**src/rtl/keccak_pkg.sv**
```systemverilog
// Shared Keccak squeeze definitions: the sponge-reader FSM states, default widths
// and the (x,y) -> lane index mapping.
package keccak_pkg;

    localparam int L_DEFAULT           = 6;
    localparam int RATE_LANES_SHA3_256 = 17;
    // Wide enough for any rate of up to 24 lanes.
    localparam int LANE_IDX_W          = 5;

    typedef enum logic [1:0] {
        IDLE       = 2'd0,
        WAIT_STATE = 2'd1,
        EMIT       = 2'd2,
        PERMUTE    = 2'd3
    } sq_state_e;

    function automatic int lane_index(input int x, input int y);
        return 5 * y + x;
    endfunction

endpackage

```
**src/rtl/keccak_lane_select.sv**
```systemverilog
// Picks lane[lane_idx_i] out of the captured rate portion of the state.
// Optional byte reversal for big-endian consumers: KECCAK_SQUEEZE_BYTESWAP_EN.
module keccak_lane_select
    import keccak_pkg::*;
#(
    parameter int W          = 64,
    parameter int RATE_LANES = RATE_LANES_SHA3_256
)(
    input  logic [RATE_LANES*W-1:0] rate_i,
    input  logic [LANE_IDX_W-1:0]   lane_idx_i,
    output logic [W-1:0]            lane_o
);

    logic [W-1:0] lane_raw;

    // Only rate lanes appear in the mux, so capacity lanes can never be selected.
    always_comb begin
        lane_raw = '0;
        for (int k = 0; k < RATE_LANES; k++) begin
            if (lane_idx_i == LANE_IDX_W'(k)) begin
                lane_raw = rate_i[W*k +: W];
            end
        end
    end

`ifdef KECCAK_SQUEEZE_BYTESWAP_EN
    always_comb begin
        lane_o = '0;
        for (int i = 0; i < W / 8; i++) begin
            lane_o[8*i +: 8] = lane_raw[W-8-8*i +: 8];
        end
    end
`else
    assign lane_o = lane_raw;
`endif

endmodule

```
**src/rtl/keccak_squeeze.sv**
```systemverilog
// Keccak sponge squeeze: captures a permuted state and streams its rate lanes,
// requesting further permutations until req_len lanes have been delivered.
module keccak_squeeze
    import keccak_pkg::*;
#(
    parameter int L          = L_DEFAULT,
    parameter int RATE_LANES = RATE_LANES_SHA3_256,
    parameter int LEN_W      = 16,
    localparam int W         = 1 << L,
    localparam int B         = 25 * W,
    localparam int RATE_W    = RATE_LANES * W
)(
    input  logic             clk,
    input  logic             rst,
    input  logic             start_i,
    input  logic [LEN_W-1:0] req_len_i,
    input  logic [B-1:0]     state_i,
    input  logic             state_valid_i,
    output logic             state_ready_o,
    output logic             permute_req_o,
    output logic [W-1:0]     out_data_o,
    output logic             out_valid_o,
    input  logic             out_ready_i,
    output logic             out_last_o,
    output logic             busy_o
);

    sq_state_e             state_q, state_d;
    logic [RATE_W-1:0]     rate_q;
    logic [LANE_IDX_W-1:0] lane_idx_q, lane_idx_d;
    logic [LEN_W-1:0]      remaining_q, remaining_d;
    logic                  capture;

    // The capacity portion of the state is never output.
    logic unused_capacity;
    assign unused_capacity = ^state_i[B-1:RATE_W];

    always_ff @(posedge clk) begin
        if (rst) begin
            state_q     <= IDLE;
            rate_q      <= '0;
            lane_idx_q  <= '0;
            remaining_q <= '0;
        end else begin
            state_q     <= state_d;
            lane_idx_q  <= lane_idx_d;
            remaining_q <= remaining_d;
            if (capture) begin
                rate_q <= state_i[RATE_W-1:0];
            end
        end
    end

    always_comb begin
        state_d     = state_q;
        lane_idx_d  = lane_idx_q;
        remaining_d = remaining_q;
        capture     = 1'b0;
        unique case (state_q)
            IDLE: begin
                if (start_i && (req_len_i != '0)) begin
                    remaining_d = req_len_i;
                    state_d     = WAIT_STATE;
                end
            end
            WAIT_STATE: begin
                if (state_valid_i) begin
                    capture    = 1'b1;
                    lane_idx_d = '0;
                    state_d    = EMIT;
                end
            end
            EMIT: begin
                if (out_ready_i) begin
                    remaining_d = remaining_q - LEN_W'(1);
                    // lane_idx wraps to 0 instead of running past the last rate lane.
                    if (remaining_q == LEN_W'(1)) begin
                        lane_idx_d = '0;
                        state_d    = IDLE;
                    end else if (lane_idx_q == LANE_IDX_W'(RATE_LANES - 1)) begin
                        lane_idx_d = '0;
                        state_d    = PERMUTE;
                    end else begin
                        lane_idx_d = lane_idx_q + LANE_IDX_W'(1);
                    end
                end
            end
            PERMUTE: begin
                state_d = WAIT_STATE;
            end
            default: state_d = IDLE;
        endcase
    end

    // All handshake outputs decode directly from the state register.
    assign state_ready_o = (state_q == WAIT_STATE);
    assign permute_req_o = (state_q == PERMUTE);
    assign out_valid_o   = (state_q == EMIT);
    assign out_last_o    = (state_q == EMIT) && (remaining_q == LEN_W'(1));
    assign busy_o        = (state_q != IDLE);

    keccak_lane_select #(
        .W          (W),
        .RATE_LANES (RATE_LANES)
    ) u_lane_select (
        .rate_i     (rate_q),
        .lane_idx_i (lane_idx_q),
        .lane_o     (out_data_o)
    );

endmodule
```
**config.mk**
```make
export PLATFORM = ihp-sg13g2
export DESIGN_NAME = keccak_squeeze
export DESIGN_NICKNAME = d
export VERILOG_FILES = /design/src/rtl/keccak_pkg.sv /design/src/rtl/keccak_lane_select.sv /design/src/rtl/keccak_squeeze.sv
export SDC_FILE = /design/constraint.sdc
export NUM_CORES = 2
export LEC_CHECK = 0
export ABC_AREA = 1
export BUFFER_PORTS_ARGS = -buffer_cell sg13g2_buf_1
export CAP_MARGIN = 10
export CORE_MARGIN = 22
export CORE_UTILIZATION = 30
export DETAILED_ROUTE_END_ITERATION = 8
export HOLD_SLACK_MARGIN = 0.08
export SYNTH_ARGS = -nofsm -noshare
export SYNTH_HDL_FRONTEND = slang
export SYNTH_HIERARCHICAL = 1
export SYNTH_SLANG_ARGS = --single-unit
```
**constraint.sdc**
```tcl
create_clock -name clk -period 3 [get_ports clk]
set_input_delay 0.15 -clock clk [delete_from_list [all_inputs] [get_ports clk]]
set_output_delay 0.15 -clock clk [all_outputs]
set_load 0.01 [all_outputs]
```
**ihp-sg13g2_excerpts/config.mk**
```make
# Some lines of ihp-sg13g2/config.mk
# The design's config.mk overrides what is set with ?=.
export DONT_USE_CELLS += \
sg13g2_lgcp_1 \
sg13g2_sighold \
sg13g2_slgcp_1 \
sg13g2_dfrbp_2
export MIN_ROUTING_LAYER    ?= Metal2
export MAX_ROUTING_LAYER    ?= Metal5
```
**ihp-sg13g2_excerpts/tech.lef**
```lef
# Some lines of ihp-sg13g2/lef/sg13g2_tech.lef
LAYER Metal1
  TYPE ROUTING ;
  DIRECTION HORIZONTAL ;
  PITCH 0.42 ;
  WIDTH 0.16 ;
END Metal1
LAYER Metal2
  TYPE ROUTING ;
  DIRECTION VERTICAL ;
  PITCH 0.48 ;
  WIDTH 0.20 ;
END Metal2
LAYER Metal3
  TYPE ROUTING ;
  DIRECTION HORIZONTAL ;
  PITCH 0.42 ;
  WIDTH 0.20 ;
END Metal3
LAYER Metal4
  TYPE ROUTING ;
  DIRECTION VERTICAL ;
  PITCH 0.48 ;
  WIDTH 0.20 ;
END Metal4
LAYER Metal5
  TYPE ROUTING ;
  DIRECTION HORIZONTAL ;
  PITCH 0.42 ;
  WIDTH 0.20 ;
END Metal5
# Some lines of ihp-sg13g2/lef/sg13g2_stdcell.lef
SITE CoreSite
  CLASS CORE ;
  SIZE 0.48 BY 3.78 ;
END CoreSite
```
**ihp-sg13g2_excerpts/setRC.tcl**
```tcl
# Some lines of ihp-sg13g2/setRC.tcl
# Resistance in kohm and capacitance in pF, per um of wire. Final timing uses extracted values instead.
set_layer_rc -layer Metal2 -resistance 2.53519E-03 -capacitance 1.69121E-04
set_layer_rc -layer Metal3 -resistance 1.54329E-03 -capacitance 1.82832E-04
set_layer_rc -layer Metal4 -resistance 6.31424E-04 -capacitance 1.66454E-04
set_layer_rc -layer Metal5 -resistance 6.84051E-04 -capacitance 8.57431E-05
set_wire_rc -signal -resistance 2.07259E-03 -capacitance 1.73072E-04
set_wire_rc -clock -resistance 2.48603E-03 -capacitance 1.44812E-04
```
**ihp-sg13g2_excerpts/cells.lib**
```liberty
/* An excerpt, not the whole library; the values are those that the flow read. Cells: for some kinds
   of gate, the type with the most instances after synthesis. It also covers part of the worst setup
   path after layout. Some of that path's arcs have their delay table, with only the index points
   near the path's slews and loads. Of an arc's conditions, only those that set its delay on the
   path are kept. The other tables are samples, cut to their first index points. Other cells,
   attributes and tables are omitted. */
/* ihp-sg13g2/lib/sg13g2_stdcell_typ_1p20V_25C.lib */
library (sg13g2_stdcell_typ_1p20V_25C) {
  delay_model : table_lookup;
  capacitive_load_unit (1,pf);
  leakage_power_unit : "1pW";
  time_unit : "1ns";
  voltage_unit : "1V";
  nom_temperature : 25;
  nom_voltage : 1.2;
  operating_conditions (sg13g2_stdcell_typ_1p20V_25C) {
    process : 1;
    temperature : 25;
    voltage : 1.2;
  }
  power_lut_template (POWER_7x7ds1) {
    variable_1 : input_transition_time;
    variable_2 : total_output_net_capacitance;
  }
  lu_table_template (TIMING_DELAY_7x7ds1) {
    variable_1 : input_net_transition;
    variable_2 : total_output_net_capacitance;
  }
  cell (sg13g2_a21oi_1) {
    area : 9.072;
    cell_leakage_power : 114.477;
    pin (Y) {
      direction : "output";
      function : "!((A1*A2)+B1)";
      internal_power () {
        related_pin : "B1";
        rise_power (POWER_7x7ds1) {
          index_1 ("0.0186, 0.0966");
          index_2 ("0.001, 0.0234, 0.039");
          values ( \
            "0.00220478, 0.00264468, 0.0026041", \
            "0.00214634, 0.00240001, 0.00244723" \
          );
        }
      }
    }
    pin (A1) {
      direction : "input";
      capacitance : 0.00301392;
    }
    pin (A2) {
      direction : "input";
      capacitance : 0.00304949;
    }
    pin (B1) {
      direction : "input";
      capacitance : 0.00287829;
    }
  }
  cell (sg13g2_buf_1) {
    area : 7.2576;
    pin (X) {
      direction : "output";
      function : "A";
      timing () {
        related_pin : "A";
        timing_sense : positive_unate;
        timing_type : combinational;
        cell_rise (TIMING_DELAY_7x7ds1) {
          index_1 ("0.0966, 0.174");
          index_2 ("0.001, 0.0234, 0.039, 0.0648");
          values ( \
            "0.0829743, 0.149228, 0.192875, 0.26469", \
            "0.103788, 0.170779, 0.214343, 0.286279" \
          );
        }
      }
    }
    pin (A) {
      direction : "input";
      capacitance : 0.00226339;
    }
  }
  cell (sg13g2_buf_2) {
    area : 9.072;
    pin (X) {
      direction : "output";
      function : "A";
      timing () {
        related_pin : "A";
        timing_sense : positive_unate;
        timing_type : combinational;
        cell_rise (TIMING_DELAY_7x7ds1) {
          index_1 ("0.0186, 0.0966");
          index_2 ("0.001, 0.0468");
          values ( \
            "0.0560683, 0.126202", \
            "0.0935084, 0.164723" \
          );
        }
      }
    }
    pin (A) {
      direction : "input";
      capacitance : 0.00261926;
    }
  }
  cell (sg13g2_buf_4) {
    area : 14.5152;
    pin (X) {
      direction : "output";
      function : "A";
      timing () {
        related_pin : "A";
        timing_sense : positive_unate;
        timing_type : combinational;
        cell_rise (TIMING_DELAY_7x7ds1) {
          index_1 ("0.0186, 0.0966, 0.174");
          index_2 ("0.001, 0.0936");
          values ( \
            "0.0708627, 0.146472", \
            "0.112562, 0.189354", \
            "0.142069, 0.221334" \
          );
        }
      }
    }
    pin (A) {
      direction : "input";
      capacitance : 0.00370215;
    }
  }
  cell (sg13g2_dfrbpq_1) {
    area : 48.9888;
    pin (Q) {
      direction : "output";
      function : "IQ";
      timing () {
        related_pin : "CLK";
        timing_sense : non_unate;
        timing_type : rising_edge;
        cell_rise (TIMING_DELAY_7x7ds1) {
          index_1 ("0.0186, 0.0966");
          index_2 ("0.001, 0.0234, 0.039");
          values ( \
            "0.156312, 0.221556, 0.264872", \
            "0.193883, 0.259702, 0.303134" \
          );
        }
      }
    }
    pin (CLK) {
      direction : "input";
      capacitance : 0.00276968;
    }
    pin (D) {
      direction : "input";
      capacitance : 0.00141962;
    }
    pin (RESET_B) {
      direction : "input";
      capacitance : 0.00508666;
    }
    ff (IQ,IQN) {
      clear : "RESET_B'";
      clocked_on : "CLK";
      next_state : "D";
    }
  }
  cell (sg13g2_inv_1) {
    area : 5.4432;
    cell_leakage_power : 63.0032;
    pin (Y) {
      direction : "output";
      function : "!(A)";
    }
    pin (A) {
      direction : "input";
      capacitance : 0.00286745;
    }
  }
  cell (sg13g2_nand3_1) {
    area : 9.072;
    pin (Y) {
      direction : "output";
      function : "!(A*B*C)";
      timing () {
        related_pin : "C";
        timing_sense : negative_unate;
        timing_type : combinational;
        cell_fall (TIMING_DELAY_7x7ds1) {
          index_1 ("0.0966, 0.174");
          index_2 ("0.001, 0.0234, 0.039");
          values ( \
            "0.0828929, 0.223763, 0.317191", \
            "0.099889, 0.250183, 0.344842" \
          );
        }
      }
    }
    pin (A) {
      direction : "input";
      capacitance : 0.00287977;
    }
    pin (B) {
      direction : "input";
      capacitance : 0.00300949;
    }
    pin (C) {
      direction : "input";
      capacitance : 0.00297917;
    }
  }
  cell (sg13g2_nor2_1) {
    area : 7.2576;
    pin (Y) {
      direction : "output";
      function : "!(A+B)";
      timing () {
        related_pin : "B";
        timing_sense : negative_unate;
        timing_type : combinational;
        cell_fall (TIMING_DELAY_7x7ds1) {
          index_1 ("0.0966, 0.174");
          index_2 ("0.001, 0.0234");
          values ( \
            "0.0431965, 0.119781", \
            "0.0545436, 0.154157" \
          );
        }
      }
    }
    pin (A) {
      direction : "input";
      capacitance : 0.00304068;
    }
    pin (B) {
      direction : "input";
      capacitance : 0.00291906;
    }
  }
  cell (sg13g2_o21ai_1) {
    area : 9.072;
    cell_leakage_power : 126.64;
    pin (Y) {
      direction : "output";
      function : "!((A1+A2)*B1)";
      timing () {
        related_pin : "B1";
        timing_sense : negative_unate;
        timing_type : combinational;
        when : "(!A1 * A2)";
        cell_rise (TIMING_DELAY_7x7ds1) {
          index_1 ("0.0186, 0.0966");
          index_2 ("0.001, 0.0234");
          values ( \
            "0.0262113, 0.103863", \
            "0.049992, 0.147256" \
          );
        }
      }
      internal_power () {
        related_pin : "B1";
        rise_power (POWER_7x7ds1) {
          index_1 ("0.0186, 0.0966, 0.174");
          index_2 ("0.001, 0.0234, 0.039");
          values ( \
            "0.00172614, 0.00224959, 0.00224182", \
            "0.00156982, 0.00200902, 0.00204874", \
            "0.00172095, 0.00186158, 0.00200056" \
          );
        }
      }
    }
    pin (A1) {
      direction : "input";
      capacitance : 0.00337155;
    }
    pin (A2) {
      direction : "input";
      capacitance : 0.0033406;
    }
    pin (B1) {
      direction : "input";
      capacitance : 0.00320963;
    }
  }
}
```
; The excerpt's cells in the synthesized netlist
[synth_cells_by_type]
columns = lib_cell, count, total_area_um2
row1 = inv_1, 1315, 7157.8
row2 = o21ai_1, 1225, 11113.2
row3 = a21oi_1, 1114, 10106.2
row4 = dfrbpq_1, 1111, 54426.6
row5 = nand3_1, 543, 4926.1
row6 = nor2_1, 360, 2612.7
row7 = buf_2, 244, 2213.6
row8 = buf_1, 146, 1059.6
row9 = buf_4, 79, 1146.7
row10 = other types (20), 979, 9716.0
row11 = all cells, 7116, 104478.5

; Worst setup path after layout, arc by arc
; Loads are pin plus wire capacitance. Wire resistance can move a delay away from a plain table lookup.
[layout_launch]
kind = register -> output
launch_clock_arrival_ns = 0.4292
[layout_arcs]
columns = lib_cell, pins, edge_in_out, wire_delay_in_ns, input_slew_ns, fanout, load_pF, arc_delay_ns, out_arrival_ns
row1 = dfrbpq_1, CLK->Q, rise->rise, 0.0000, 0.0253, 6, 0.0320, 0.2487, 0.6779
row2 = buf_1, A->X, rise->rise, 0.0001, 0.1352, 5, 0.0326, 0.1855, 0.8635
row3 = nand3_1, C->Y, rise->fall, 0.0004, 0.1389, 2, 0.0309, 0.2825, 1.1463
row4 = nor2_2, B->Y, fall->rise, 0.0015, 0.2711, 8, 0.1207, 0.4933, 1.6412
row5 = buf_8, A->X, rise->rise, 0.0049, 0.5150, 6, 0.0732, 0.2142, 1.8602
row6 = buf_2, A->X, rise->rise, 0.0062, 0.0660, 6, 0.0268, 0.1185, 1.9850
row7 = buf_4, A->X, rise->rise, 0.0002, 0.0649, 8, 0.0661, 0.1484, 2.1335
row8 = nand2_2, A->Y, rise->fall, 0.0007, 0.0811, 1, 0.0053, 0.0554, 2.1896
row9 = o21ai_1, B1->Y, fall->rise, 0.0000, 0.0390, 1, 0.0123, 0.0740, 2.2636
row10 = nor2_1, B->Y, rise->fall, 0.0002, 0.1548, 1, 0.0140, 0.1058, 2.3697
row11 = nand3_1, C->Y, fall->rise, 0.0004, 0.0773, 1, 0.0226, 0.1258, 2.4958
row12 = buf_1, A->X, rise->rise, 0.0005, 0.1141, 1, 0.0187, 0.1400, 2.6364
[layout_path_end]
t_arrival_ns = 2.6368
required_time_ns = 2.8500
slack_ns = 0.2132

==> results.yml <==
flow_run:
  maxCapViolations: 0
grt:
  grt_pass1_wl_um: 622000
  antenna_found_initial: 91
  grt_usage_pct: 14.5
  grt_max_degree: 17
  gr-total-overflow: 0
  grt_pass1_vias: 63900
detailed_routing:
  antenna_left: 0
  routed_wl_um: 469000
  routedWlPerCell_um: 42.4
  route.vias.total: 67400
  via_per_inst: 6.10
  drtIter0Drc: 6659
  drc_errors: 0
  drt_pass1_iterations: 5
critical_path:
  cp_data_arrival_time_ps: 2640
  crit_fanout: 8
  crit_path_end_kind: "output port"
  required_ps: 2850
  cp-start-kind: "flop"
  max_stage_delay_ps: 490
  reg2reg_slack_ps: 900
  crit_chain: "buf_1, nand3_1, nor2_2, buf_8, buf_2, buf_4, nand2_2, o21ai_1, nor2_1, nand3_1, buf_1"
  critPathKind: "flop to output port"
  critical_path.slowest_cell: "nor2_2"
sta:
  worst_pin_slew_ps: 717
  fin_crit_sh_pct: 92.9
  slew_headroom_pct: 71.4
  fmax_ghz: 0.359
  final.min_clock_period_ps: 2790
  maxSlewViolCount: 0
  drv_fanout: 1
  hold_viol: 0
  setup_viol: 0
  fin_ws_ps: 213
  clock_skew_ps: 22.2
yosys:
  syn_avg_cell_area_um2: 14.7
  yosysMostFrequentCell: "inv_1"
  seq_area_frac_synth_pct: 52.1
  synth_cell_types: 29
  synth_top_area_cell: "dfrbpq_1"
  synth_top_area_share_pct: 52.1
  synthCells: 7116
  ys_top_cells_by_count: "1315 x inv_1, 1225 x o21ai_1, 1114 x a21oi_1"
  synth.cell_area_um2: 104000
  synth_top_flop_cell: "dfrbpq_1"
  ys_warn_count: 4
  synthTopCellsByArea: "dfrbpq_1 52%, o21ai_1 11%, a21oi_1 9.7%"
  synth-seq-cells: 1111
layout:
  multi_input_area_um2: 36200
  nets: 12600
  regArea_um2: 54400
  postLayoutCoreUtil_pct: 43.1
  area_growth_pct: 42.4
  drive_above_1_share_pct: 3.66
  fillers: 20500
cts:
  cts_tree: "built"
  clk_latency_ps: 440
  htree_levels: 5
  clockBufferDepth: 4
  cts-root-buf: "buf_16"
  numCtsBuffers: 189
  clock_sinks: 1111
  path_clk_slew_ps: 30
floorplan:
  die_w_um: 634
  nWellTaps: 0
  ioPinCount: 1690
  core_um2: 346000
  die_h_um: 634
  die-area_um2: 402000
  start_util_pct: 30.2
  num_rows: 155
worst_hold_path:
  worstHoldPathType: "input pin to flop"
placed_design:
  dp_hpwl_um: 370000
  gp_congestion: 0.699
  io_buffers: 1177
  place_ws_ps: 436
pwr:
  vdd.ir_drop.worst_uv: 6880
  powerDensity_nw_per_um2: 326
  p_leak_nw: 13400
outcome:
  status: "finished, violations left"
  failed_checks: "max-fanout violations"
[kinds of logic (layout without fill, tap and decap cells)]
| group | Yosys count | in the layout | synth area share (%) |
|---|---|---|---|
| AO/OA/AOI/OAI | 2343 | 2343 | 20.4 |
| buffers and inverters | 1876 | 4683 | 13.3 |
| AND/OR/NAND/NOR | 1777 | 1777 | 14.1 |
| flip-flops | 1111 | 1111 | 52.1 |
| XOR/XNOR | 8 | 8 | 0.111 |
| other | 1 | 1141 | 0.00695 |
[worst paths after layout]
check                      from        endpoint  cells past startpoint
setup / recovery  lane_idx_q[0]  out_data_o[56]                     11
hold / removal     state_i[960]     rate_q[960]                      3
setup reg to reg     state_q[1]      state_q[0]                     11
hold reg to reg     rate_q[672]     rate_q[672]                      2
[layer usage]
metal | track usage [%] | routed length (um) | share of wire [%]
Metal2 | 32.9 | 208000 | 44
Metal3 | 23.1 | 206000 | 44
Metal4 | 2.49 | 47300 | 10
Metal5 | 0.613 | 7890 | 1.7
[area by class of cell]
cell class	instances	share of cell area, %
multi-input cells	4128	24.3
clock inverters	2	0.00853
inverters	1325	4.89
clock buffers	202	6.16
repair buffers	3154	22.5
flip-flops and latches	1111	36.6
diodes	30	0.110
tie cells	1111	5.42
[through the flow]
| step | cells | power, mW | area, um^2 | hold WS, ps | setup TNS, ps |
|---|---|---|---|---|---|
| after floorplan | 8226 | 29.3 | 113000 | 263 | 0 |
| after global placement | 9694 | 31.8 | 121000 | 273 | 0 |
| after detailed placement | 9694 | 32.1 | 121000 | 276 | 0 |
| after CTS | 11000 | 47.9 | 148000 | 90.0 | 0 |
| after global routing | 11100 | 49.8 | 149000 | 94.0 | -12.1 |
| final | 11100 | 48.5 | 149000 | 117 | 0 |
[cell usage in the layout (no fill, tap or decap), types with 190 or more instances in the layout]
cell	instances
buf_1	1946
inv_1	1316
o21ai_1	1225
a21oi_1	1114
dlygate4sd3_1	1114
tiehi	1111
dfrbpq_1	1110
nand3_1	543
nand2_1	505
nor2_1	349
buf_16	202
nor2b_1	190
[repair_timing]
| action | CTS | global route |
|---|---|---|
| resized for setup | 4 | 29 |
| hold buffers | 1112 | 2 |
| pin swaps | 1 | 9 |
| setup buffers | 4 | 17 |
| hold endpoints to repair | 1102 | 2 |
| setup endpoints to repair | 33 | 49 |
[critical path, delay by kind of cell (launching register included)]
family	cells	cell delay (ps)
simple gates	5	1070
compound gates	1	70
flops	1	250
buf+inv	5	810
[power by group]
group	internal, mW	switching [mW]
Combinational	3.07	5.09
Sequential	24.2	1.15
Clock	9.80	5.16
[sequential cells by signal, summed over array words and instances (netlist names)]
register,cells
lane_idx_q,5
state_q,2
rate_q,1088
remaining_q,16
Power figures use the tool's default switching activity.
